`src/rtl/mc_muldiv_pkg.sv`:
```
// Shared op codes and FSM encoding for the multiply/divide unit.
package mc_muldiv_pkg;

  localparam logic [2:0] MD_MULT  = 3'd0;
  localparam logic [2:0] MD_MULTU = 3'd1;
  localparam logic [2:0] MD_DIV   = 3'd2;
  localparam logic [2:0] MD_DIVU  = 3'd3;
  localparam logic [2:0] MD_MTHI  = 3'd4;
  localparam logic [2:0] MD_MTLO  = 3'd5;

  typedef enum logic [1:0] {
    ST_IDLE = 2'd0,
    ST_CALC = 2'd1,
    ST_FIX  = 2'd2
  } md_state_t;

  // Ops that run the iterative datapath.
  function automatic logic op_is_calc(input logic [2:0] op);
    return (op == MD_MULT) || (op == MD_MULTU) || (op == MD_DIV) || (op == MD_DIVU);
  endfunction

  function automatic logic op_is_div(input logic [2:0] op);
    return (op == MD_DIV) || (op == MD_DIVU);
  endfunction

  function automatic logic op_is_signed(input logic [2:0] op);
    return (op == MD_MULT) || (op == MD_DIV);
  endfunction

  function automatic logic op_is_move(input logic [2:0] op);
    return (op == MD_MTHI) || (op == MD_MTLO);
  endfunction

endpackage

```
`src/rtl/md_sign_fix.sv`:
```
// Conditional two's-complement negation on two WIDTH values and one
// 2*WIDTH value. Gives magnitudes at operand latch and applies the
// result signs at fix-up.
module md_sign_fix
  import mc_muldiv_pkg::*;
#(
  parameter int unsigned WIDTH = 32
) (
  input  logic [WIDTH-1:0]   n0_in,
  input  logic               n0_neg,
  output logic [WIDTH-1:0]   n0_out,
  input  logic [WIDTH-1:0]   n1_in,
  input  logic               n1_neg,
  output logic [WIDTH-1:0]   n1_out,
  input  logic [2*WIDTH-1:0] w_in,
  input  logic               w_neg,
  output logic [2*WIDTH-1:0] w_out
);

  // Negate each value when its flag is set, pass through otherwise.
  always_comb begin
    n0_out = n0_neg ? -n0_in : n0_in;
    n1_out = n1_neg ? -n1_in : n1_in;
    w_out  = w_neg  ? -w_in  : w_in;
  end

endmodule

```
`src/rtl/mc_muldiv.sv`:
```
// Iterative multiply/divide unit with HI/LO registers. Shift-add
// multiply and restoring divide, one bit per cycle, on magnitudes with
// a final sign fix-up state.
module mc_muldiv
  import mc_muldiv_pkg::*;
#(
  parameter int unsigned WIDTH = 32
) (
  input  logic             clk,
  input  logic             rst_n,
  input  logic             start,
  input  logic [2:0]       op,
  input  logic [WIDTH-1:0] a,
  input  logic [WIDTH-1:0] b,
  input  logic             flush,
  output logic             busy,
  output logic             done,
  output logic             dbz,
  output logic [WIDTH-1:0] hi,
  output logic [WIDTH-1:0] lo
);

  localparam int unsigned CW = $clog2(WIDTH);

  md_state_t          state, state_nx;
  logic [CW-1:0]      cnt;
  logic [2*WIDTH-1:0] acc;
  logic [WIDTH-1:0]   opd;
  logic [WIDTH-1:0]   a_raw;
  logic               is_div, zdiv, neg_q, neg_r;

  logic               launch, mt_wr, step, fix_wr;
  logic               is_sgn;

  logic [WIDTH-1:0]   n0_in, n1_in, sf_n0, sf_n1;
  logic               n0_neg, n1_neg;
  logic [2*WIDTH-1:0] sf_w;

  logic [WIDTH:0]     mul_sum;
  logic [WIDTH:0]     div_r, div_diff;
  logic               qbit;

  // State register.
  always_ff @(posedge clk or negedge rst_n) begin
    if (!rst_n) state <= ST_IDLE;
    else        state <= state_nx;
  end

  // Next state; flush overrides everything, including a launch in IDLE.
  always_comb begin
    state_nx = state;
    if (flush) begin
      state_nx = ST_IDLE;
    end else begin
      case (state)
        ST_IDLE: if (start && op_is_calc(op)) state_nx = ST_CALC;
        ST_CALC: if (cnt == '0) state_nx = ST_FIX;
        ST_FIX:  state_nx = ST_IDLE;
        default: state_nx = ST_IDLE;
      endcase
    end
  end

  // Control decode from state; busy has no path from start.
  always_comb begin
    busy   = (state != ST_IDLE);
    launch = (state == ST_IDLE) && start && !flush && op_is_calc(op);
    mt_wr  = (state == ST_IDLE) && start && !flush && op_is_move(op);
    step   = (state == ST_CALC) && !flush;
    fix_wr = (state == ST_FIX)  && !flush;
  end

  // The sign-fix block is shared: raw operands while idle, the
  // accumulator halves and full product while calculating/fixing.
  always_comb begin
    is_sgn = op_is_signed(op);
    if (state == ST_IDLE) begin
      n0_in  = a;
      n0_neg = is_sgn & a[WIDTH-1];
      n1_in  = b;
      n1_neg = is_sgn & b[WIDTH-1];
    end else begin
      n0_in  = acc[WIDTH-1:0];
      n0_neg = neg_q;
      n1_in  = acc[2*WIDTH-1:WIDTH];
      n1_neg = neg_r;
    end
  end

  md_sign_fix #(.WIDTH(WIDTH)) u_sign_fix (
    .n0_in  (n0_in),
    .n0_neg (n0_neg),
    .n0_out (sf_n0),
    .n1_in  (n1_in),
    .n1_neg (n1_neg),
    .n1_out (sf_n1),
    .w_in   (acc),
    .w_neg  (neg_q),
    .w_out  (sf_w)
  );

  // One iteration step of each algorithm on the accumulator.
  always_comb begin
    mul_sum  = {1'b0, acc[2*WIDTH-1:WIDTH]} + (acc[0] ? {1'b0, opd} : '0);
    div_r    = {acc[2*WIDTH-1:WIDTH], acc[WIDTH-1]};
    div_diff = div_r - {1'b0, opd};
    qbit     = ~div_diff[WIDTH];
  end

  // Operand latch and iteration: acc = {upper, lower}; multiply shifts
  // right with the multiplier in the lower half, divide shifts left
  // with the remainder in the upper half and quotient bits in the lower.
  always_ff @(posedge clk or negedge rst_n) begin
    if (!rst_n) begin
      acc    <= '0;
      opd    <= '0;
      a_raw  <= '0;
      cnt    <= '0;
      is_div <= 1'b0;
      zdiv   <= 1'b0;
      neg_q  <= 1'b0;
      neg_r  <= 1'b0;
    end else if (launch) begin
      is_div <= op_is_div(op);
      zdiv   <= op_is_div(op) && (b == '0);
      a_raw  <= a;
      neg_q  <= is_sgn & (a[WIDTH-1] ^ b[WIDTH-1]);
      neg_r  <= is_sgn & a[WIDTH-1];
      cnt    <= CW'(WIDTH - 1);
      if (op_is_div(op)) begin
        acc <= {{WIDTH{1'b0}}, sf_n0};
        opd <= sf_n1;
      end else begin
        acc <= {{WIDTH{1'b0}}, sf_n1};
        opd <= sf_n0;
      end
    end else if (step) begin
      if (cnt != '0) cnt <= cnt - CW'(1);
      if (is_div)
        acc <= {(qbit ? div_diff[WIDTH-1:0] : div_r[WIDTH-1:0]), acc[WIDTH-2:0], qbit};
      else
        acc <= {mul_sum, acc[WIDTH-1:1]};
    end
  end

  // Architectural HI/LO plus registered done/dbz pulses.
  always_ff @(posedge clk or negedge rst_n) begin
    if (!rst_n) begin
      hi   <= '0;
      lo   <= '0;
      done <= 1'b0;
      dbz  <= 1'b0;
    end else begin
      done <= fix_wr | mt_wr;
      dbz  <= fix_wr & zdiv;
      if (mt_wr) begin
        if (op == MD_MTHI) hi <= a;
        else               lo <= a;
      end else if (fix_wr) begin
        if (!is_div) begin
          {hi, lo} <= sf_w;
        end else if (zdiv) begin
          hi <= a_raw;
          lo <= '1;
        end else begin
          hi <= sf_n1;
          lo <= sf_n0;
        end
      end
    end
  end

endmodule

```
`config.mk`:
```
export PLATFORM = ihp-sg13g2
export DESIGN_NAME = mc_muldiv
export DESIGN_NICKNAME = d
export VERILOG_FILES = /design/src/rtl/mc_muldiv_pkg.sv /design/src/rtl/md_sign_fix.sv /design/src/rtl/mc_muldiv.sv
export SDC_FILE = /design/constraint.sdc
export NUM_CORES = 1
export LEC_CHECK = 0
export ABC_AREA = 1
export BUFFER_PORTS_ARGS = -buffer_cell sg13g2_buf_2
export CELL_PAD_IN_SITES_DETAIL_PLACEMENT = 1
export CELL_PAD_IN_SITES_GLOBAL_PLACEMENT = 2
export CORE_AREA = 24 24 306 309
export CTS_BUF_LIST = sg13g2_buf_4 sg13g2_buf_8
export DETAILED_ROUTE_END_ITERATION = 10
export DIE_AREA = 0 0 330 333
export PLACE_DENSITY = 0.86
export SLEW_MARGIN = 0
export SYNTH_ARGS = -nofsm -noshare
export SYNTH_HDL_FRONTEND = slang
export SYNTH_HIERARCHICAL = 1
export SYNTH_SLANG_ARGS = --single-unit
```
`constraint.sdc`:
```
create_clock -name clk -period 6.3 [get_ports clk]
set_input_delay 0 -clock clk [delete_from_list [all_inputs] [get_ports clk]]
set_output_delay 0 -clock clk [all_outputs]
set_load 0.005 [all_outputs]
```
==> flow_metrics.py, run 1 <==
metrics = {
    "timing": {
        "finalMaxSlewViolations": 0,
        "timing.final.ws_setup_ns": 2.075,
        "finalSetupTns_ns": 0,
        "setup_viol": 0,
        "tightestPinTransition_ns": 0.6976,
        "worst_clk_skew_ns": 0.02492,
        "timing.final.crit_share": 0.6707,
        "max_slew_margin": 0.7218,
        "grt_setup_unrepaired": "no",
        "finalWorstPathRequiredPeriod_ns": 4.226,
        "max_clock_freq_mhz": 236.7,
        "timing.final.hold_violations": 0,
        "fanout_violations": 0,
    },
    "min_path": {
        "worst_hold_path_type": "input pin to flop",
        "whs_endpoint": "zdiv",
        "worstHoldStart": "b[27]",
        "worstHoldPathCells": 5,
    },
    "synth": {
        "synth_commonest_cells": "sg13g2_nand2_1 (450), sg13g2_o21ai_1 (384), sg13g2_a21oi_1 (315)",
        "netlist.area_leader.share": 0.3107,
        "synth.yosys.warnings": 4,
        "post_synthesis_cell_type_count": 33,
        "ys_seq_elements": 205,
        "yosys_most_used_dff": "sg13g2_dfrbpq_1",
        "post_synth_instance_area_um2": 32330,
        "synth_most_common_cell": "sg13g2_nand2_1",
        "post_synthesis_net_count": 2812,
        "syn-instance-count": 2741,
        "yosys-top-cells-area": "sg13g2_dfrbpq_1 (31%), sg13g2_o21ai_1 (11%), sg13g2_nand2_1 (10%)",
        "synth_largest_area_cell": "sg13g2_dfrbpq_1",
        "synthesis.area_per_instance_um2": 11.79,
        "ys_seq_area_frac": 0.3107,
    },
    "global_routing": {
        "grt_pass1_wl_um": 143400,
        "grtUsageTotal": 0.1109,
        "pin_count_of_the_biggest_net_entering_global_routing": 9,
        "grt_pass1_vias": 19721,
        "grt-ovfl-total": 0,
        "grt_antenna_before_repair": 0,
    },
    "critical_path": {
        "type_of_the_worst_setup_path": "flop to flop",
        "setup.worst_path.end_class": "flop",
        "maximum_fanout_encountered_on_the_critical_timing_path": 8,
        "worst_path_largest_cell_delay_ns": 0.33,
        "path_delay_family": "simple AND/OR/NAND/NOR gates",
        "arrival_ns": 4.40,
        "critPathMostFrequentCell": "sg13g2_buf_1",
        "slowest_stage": "sg13g2_nor2_1",
        "ff_to_ff_end": "lo[31]",
        "flop_to_flop_setup_slack_ns": 2.07,
        "worst_r2r_path_cells": 30,
        "worstPathBufferInverterCount": 7,
        "startpoint_type": "flop",
        "required_ns": 6.47,
        "regToRegStartpoint": "state[1]",
    },
    "die": {
        "design.portCount": 138,
        "floorplan.initialDensity": 0.4102,
        "placement_rows": 74,
        "floorplan_core_area_um2": 78810,
        "fp.dieW_um": 330,
        "tap_cells": 0,
        "die_area_um2": 109900,
        "die_h_um": 333,
    },
    "finish": {
        "layout.core_utilization": 0.4415,
        "net_count_of_the_finished_layout": 3080,
        "diodes": 0,
        "share_of_post_route_cells_with_drive_strength_above_1": 0.1099,
        "area.growth.synth_to_final_pct": 7.639,
    },
    "power": {
        "power_density_relative_to_cell_area_nw_per_um2": 244.5,
        "totalPowerFinal_mw": 8.509,
        "leakage_nw": 2588,
        "vdd_drop_max_v": 0.004145,
    },
    "drt": {
        "via_count": 19051,
        "routed_antenna_nets": 0,
        "wire_per_inst_um": 31.56,
        "remaining_drc_errors": 0,
        "wl_metal2_um": 47090,
        "metal3_wirelength_um": 45160,
        "detailroute.wirelength.metal4_um": 2784,
        "detailedRoute.firstPassIterationCount": 5,
        "routed_via_density": 6.327,
        "finalWirelength_um": 95030,
        "drt-initial-drc-count": 1142,
    },
    "clocking": {
        "numCtsBuffers": 31,
        "h-tree-depth": 2,
        "clk_transition_reported_paths_ns": 0.04,
        "total_clock_sinks": 205,
        "cts.repair_timing.setup_buffer_count": 0,
        "worstSkewPairLatency_ns": 0.30,
        "tritoncts": "done",
        "cts-root-to-sink-buffers": 3,
        "clock_tree.root_cell": "sg13g2_buf_8",
    },
    "run_status": {
        "outcome": "finished, final reports clean",
    },
    "placement": {
        "io_buffer_count": 137,
        "routabilityCongestion": 0.5038,
        "place.detailed.hpwl_um": 79730,
        "detailedPlace.worstSlack_ns": 2.147,
    },
    "flow_run": {
        "max-cap-violations": 0,
    },
}
[how the worst max path moves through the flow]
stage,start,to,slack (ns),cells after the start
after floorplan,acc[0],lo[30],3.10,31
final,state[1],lo[31],2.07,30
after global routing,state[1],lo[26],1.62,29
after detailed placement,state[1],lo[26],2.15,29
after global placement,state[1],acc[30],2.36,30
after CTS,state[1],lo[31],2.12,30
[power breakdown]
group | switching, mW | internal [mW]
logic | 3.20 | 1.63
clock network | 0.358 | 0.387
registers | 0.348 | 2.58
[layer usage]
layer,share of wire,vias up,global-route usage
Metal1,-,9629,-
Metal3,0.48,407,0.1896
Metal5,0,-,0
Metal2,0.50,9015,0.2579
Metal4,0.029,0,0.002068
[cells by family after synthesis]
kind of cell	Yosys count	share of synthesized area
AO/OA/AOI/OAI	794	0.2290
XOR/XNOR	143	0.06421
buffers and inverters	517	0.1196
flip-flops	205	0.3107
AND/OR/NAND/NOR	1082	0.2764
[final cells by class]
type | instances | area [um^2]
Inverter | 333 | 1920
Clock inverter | 2 | 12.70
Fill cell | 6076 | 44020
Clock buffer | 33 | 778.4
Timing Repair Buffer | 419 | 3625
Sequential cell | 205 | 10040
Multi-Input combinational cell | 2019 | 18420
[what timing repair did]
item / in CTS / in global routing
gates resized for setup: 0 / 0
hold buffers: 37 / 0
endpoints found under the hold margin: 62 / 0
[metrics by stage]
| stage | hold WS (ns) | instances | instance area, um^2 |
|---|---|---|---|
| floorplan | 0.09701 | 2741 | 32330 |
| detailed placement | 0.1916 | 2939 | 33400 |
| global route | 0.03964 | 3011 | 34800 |
| global placement | 0.1862 | 2939 | 33400 |
| finish | 0.04199 | 3011 | 34800 |
| CTS | 0.01194 | 3011 | 34800 |
[placed cells by master, fill, tap and decap left out, types with 26 or more instances in the layout]
master	instances
sg13g2_inv_2	36
sg13g2_dlygate4sd3_1	37
sg13g2_buf_2	137
sg13g2_nand3_1	101
sg13g2_nor3_1	37
sg13g2_a21oi_1	315
sg13g2_nand2_1	450
sg13g2_nand2_2	86
sg13g2_a22oi_1	86
sg13g2_nor2_1	222
sg13g2_xor2_1	26
sg13g2_buf_8	33
sg13g2_xnor2_1	117
sg13g2_inv_1	295
sg13g2_dfrbpq_1	205
sg13g2_nand2b_1	37
sg13g2_buf_1	245
sg13g2_nor2b_1	76
sg13g2_o21ai_1	384
[state kept, by name (all words and copies together), names as in the netlist, 2 cells and up]
name / count
state: 2
opd: 32
acc: 64
cnt: 5
hi: 32
a_raw: 32
lo: 32
[worst register-to-register path, delay by kind of cell (launching register included)]
kind                   cells  stage delay, ns
DFF                        1            0.19
and+or+nand+nor           19            2.38
buffers and inverters      7            1.12
AOI/OAI and AO/OA          4            0.42
No activity file was read; power rests on OpenSTA's default activity.
==> run 2: changes to the inputs <==
--- a/config.mk
+++ b/config.mk
@@ -9,11 +9,11 @@
 export BUFFER_PORTS_ARGS = -buffer_cell sg13g2_buf_2
 export CELL_PAD_IN_SITES_DETAIL_PLACEMENT = 1
 export CELL_PAD_IN_SITES_GLOBAL_PLACEMENT = 2
-export CORE_AREA = 24 24 306 309
+export CORE_AREA = 24 24 317 320
 export CTS_BUF_LIST = sg13g2_buf_4 sg13g2_buf_8
 export DETAILED_ROUTE_END_ITERATION = 10
-export DIE_AREA = 0 0 330 333
-export PLACE_DENSITY = 0.86
+export DIE_AREA = 0 0 341 344
+export PLACE_DENSITY = 0.81
 export SLEW_MARGIN = 0
 export SYNTH_ARGS = -nofsm -noshare
 export SYNTH_HDL_FRONTEND = slang
==> constraint.sdc (replaced) <==
create_clock -name clk -period 4 [get_ports clk]
set_input_delay 0 -clock clk [delete_from_list [all_inputs] [get_ports clk]]
set_output_delay 0 -clock clk [all_outputs]
set_load 0.005 [all_outputs]
==> run 2 against run 1 <==
  * Clock-buffer cell count is the same
  * Total power grew 59%
  * Worst hold slack lost 0.013 ns
  * Wire length grew 1.7%
  * First-iteration DRC count shrank 13%
  * Flip-flop and latch count is the same
  * Largest cell class unchanged
==> flow_metrics.py, run 2 (synthesis results as in run 1) <==
metrics = {
    "run_status": {
        "outcome": "finished, final reports clean",
    },
    "finish": {
        "registers.top_by_ff_count": "acc",
        "largest_register_ffs": 64,
        "net_count_of_the_finished_layout": 3114,
        "commonest_cells_after_routing_fill_and_taps_aside": "sg13g2_nand2_1 (450), sg13g2_o21ai_1 (384), sg13g2_a21oi_1 (315), sg13g2_inv_1 (294), sg13g2_buf_1 (262)",
        "multi_input_comb_area_um2": 18430,
        "share_of_post_route_cells_with_drive_strength_above_1": 0.1163,
        "regArea_um2": 10050,
        "filler_cell_count": 6538,
        "layout.cells.non_filler": 3045,
        "diodes": 0,
        "area.growth.synth_to_final_pct": 8.694,
        "layout_commonest_cell": "sg13g2_nand2_1",
    },
    "critical_path": {
        "arrival_ns": 3.86,
        "worst_path_largest_cell_delay_ns": 0.20,
        "flop_to_flop_setup_slack_ns": 0.29,
        "type_of_the_worst_setup_path": "flop to flop",
        "startpoint_type": "flop",
        "required_ns": 4.16,
        "maximum_fanout_encountered_on_the_critical_timing_path": 8,
        "setup.worst_path.end_class": "flop",
        "slowest_stage": "sg13g2_nand4_1",
    },
    "die": {
        "design.portCount": 138,
        "die_area_um2": 117300,
        "placement_rows": 77,
        "tap_cells": 0,
        "floorplan_core_area_um2": 85220,
        "fp.dieW_um": 341,
        "die_h_um": 344,
        "floorplan.initialDensity": 0.3793,
    },
    "drt": {
        "routed_antenna_nets": 0,
        "via_count": 18983,
        "finalWirelength_um": 96640,
        "detailedRoute.firstPassIterationCount": 5,
        "wl_metal2_um": 47530,
        "remaining_drc_errors": 0,
        "wire_per_inst_um": 31.74,
        "drt-initial-drc-count": 997,
        "metal3_wirelength_um": 46410,
        "routed_via_density": 6.234,
        "detailroute.wirelength.metal4_um": 2687,
    },
    "global_routing": {
        "grt_util_metal2": 0.2420,
        "grt_pass1_wl_um": 144400,
        "grt_pass1_vias": 19772,
        "grtUsageTotal": 0.1053,
        "groute.layer.metal3.usage": 0.1812,
        "pin_count_of_the_biggest_net_entering_global_routing": 9,
        "grtUsagemetal4": 0.004214,
        "grt_antenna_before_repair": 0,
        "grt_busiest_layer": "Metal2",
        "grt-ovfl-total": 0,
    },
    "timing": {
        "finalSetupTns_ns": 0,
        "timing.final.hold_violations": 0,
        "grt_setup_unrepaired": "no",
        "max_clock_freq_mhz": 269.9,
        "tightestPinTransition_ns": 0.6976,
        "worst_clk_skew_ns": 0.02283,
        "fanout_violations": 0,
        "max_slew_margin": 0.7218,
        "finalWorstPathRequiredPeriod_ns": 3.705,
        "setup_viol": 0,
        "final.hold.worst_slack_ns": 0.02854,
        "finalMaxSlewViolations": 0,
        "timing.final.crit_share": 0.9263,
    },
    "clocking": {
        "h-tree-depth": 2,
        "clock_tree.root_cell": "sg13g2_buf_8",
        "total_clock_sinks": 205,
        "clk_transition_reported_paths_ns": 0.03,
        "worstSkewPairLatency_ns": 0.30,
        "tritoncts": "done",
        "cts-root-to-sink-buffers": 3,
        "numCtsBuffers": 31,
    },
    "min_path": {
        "worst_hold_path_type": "input pin to flop",
    },
    "power": {
        "leakage_nw": 2978,
        "vdd_drop_max_v": 0.008536,
        "totalPowerFinal_mw": 13.51,
        "power_density_relative_to_cell_area_nw_per_um2": 384.6,
    },
    "flow_run": {
        "max-cap-violations": 0,
    },
    "placement": {
        "place.detailed.hpwl_um": 80600,
        "io_buffer_count": 137,
        "placed_cells_incl_taps": 2952,
        "routabilityCongestion": 0.5294,
    },
}
-- run 2: cell types whose count changed in the layout (fill, tap and decap cells not counted), moves of 4 or more --
cell | before | now
sg13g2_buf_1 | 245 | 262
sg13g2_buf_2 | 137 | 148
sg13g2_buf_4 | 0 | 4
sg13g2_dfrbpq_1 | 205 | 201
sg13g2_dfrbpq_2 | 0 | 4
-- run 2: cell type report --
cell class,instances,area share
inverter,333,0.05468
clock inverter,2,0.0003615
multi-input combinational,2019,0.5245
timing repair buffer,453,0.1123
clock buffer,33,0.02215
sequential,205,0.2860
-- run 2: worst max-delay path, delay by kind of cell, from the launching register on --
| family | cells | cell delay (ns) |
|---|---|---|
| and+or+nand+nor | 19 | 2.09 |
| buffers and inverters | 7 | 0.88 |
| AOI/OAI and AO/OA | 4 | 0.44 |
| DFF | 1 | 0.19 |
-- run 2: what timing repair did --
| item | in CTS | in global routing |
|---|---|---|
| setup buffers | 0 | 20 |
| endpoints found under the setup margin | 0 | 63 |
| hold buffers | 38 | 0 |
| gates resized for setup | 0 | 15 |
| endpoints found under the hold margin | 76 | 0 |
-- run 2: metrics by stage --
stage / cell area [um^2] / setup WS [ns] / utilization
3_5_place_dp: 33510 / 0.09135 / 0.3932
4_1_cts: 34920 / 0.07007 / 0.4097
3_3_place_gp: 33510 / 0.2021 / 0.3932
2_1_floorplan: 32330 / 0.8019 / -
5_1_grt: 35140 / 0.0003952 / 0.4123
6_report: 35140 / 0.2950 / 0.4123
-- run 2: final timing paths --
path,start,end,cells after the start
worst max-delay path,state[1],lo[31],30
worst min-delay path,b[31],neg_q,4
worst max register to register,state[1],lo[31],30
worst min register to register,a_raw[21],a_raw[21],2
max in group asynchronous,rst_n,acc[55],7
min in group asynchronous,rst_n,a_raw[22],2
-- run 2: layer usage --
metal | up-vias | share of wire
Metal1 | 9700 | -
Metal3 | 303 | 0.48
Metal4 | 2 | 0.028
Metal2 | 8978 | 0.49
Metal5 | - | 0.000093
-- run 2: report_power, final --
part           internal [mW]  total (mW)  switching, mW
Sequential              4.07        4.60          0.534
Clock                  0.610        1.19          0.577
Combinational           2.62        7.72           5.10
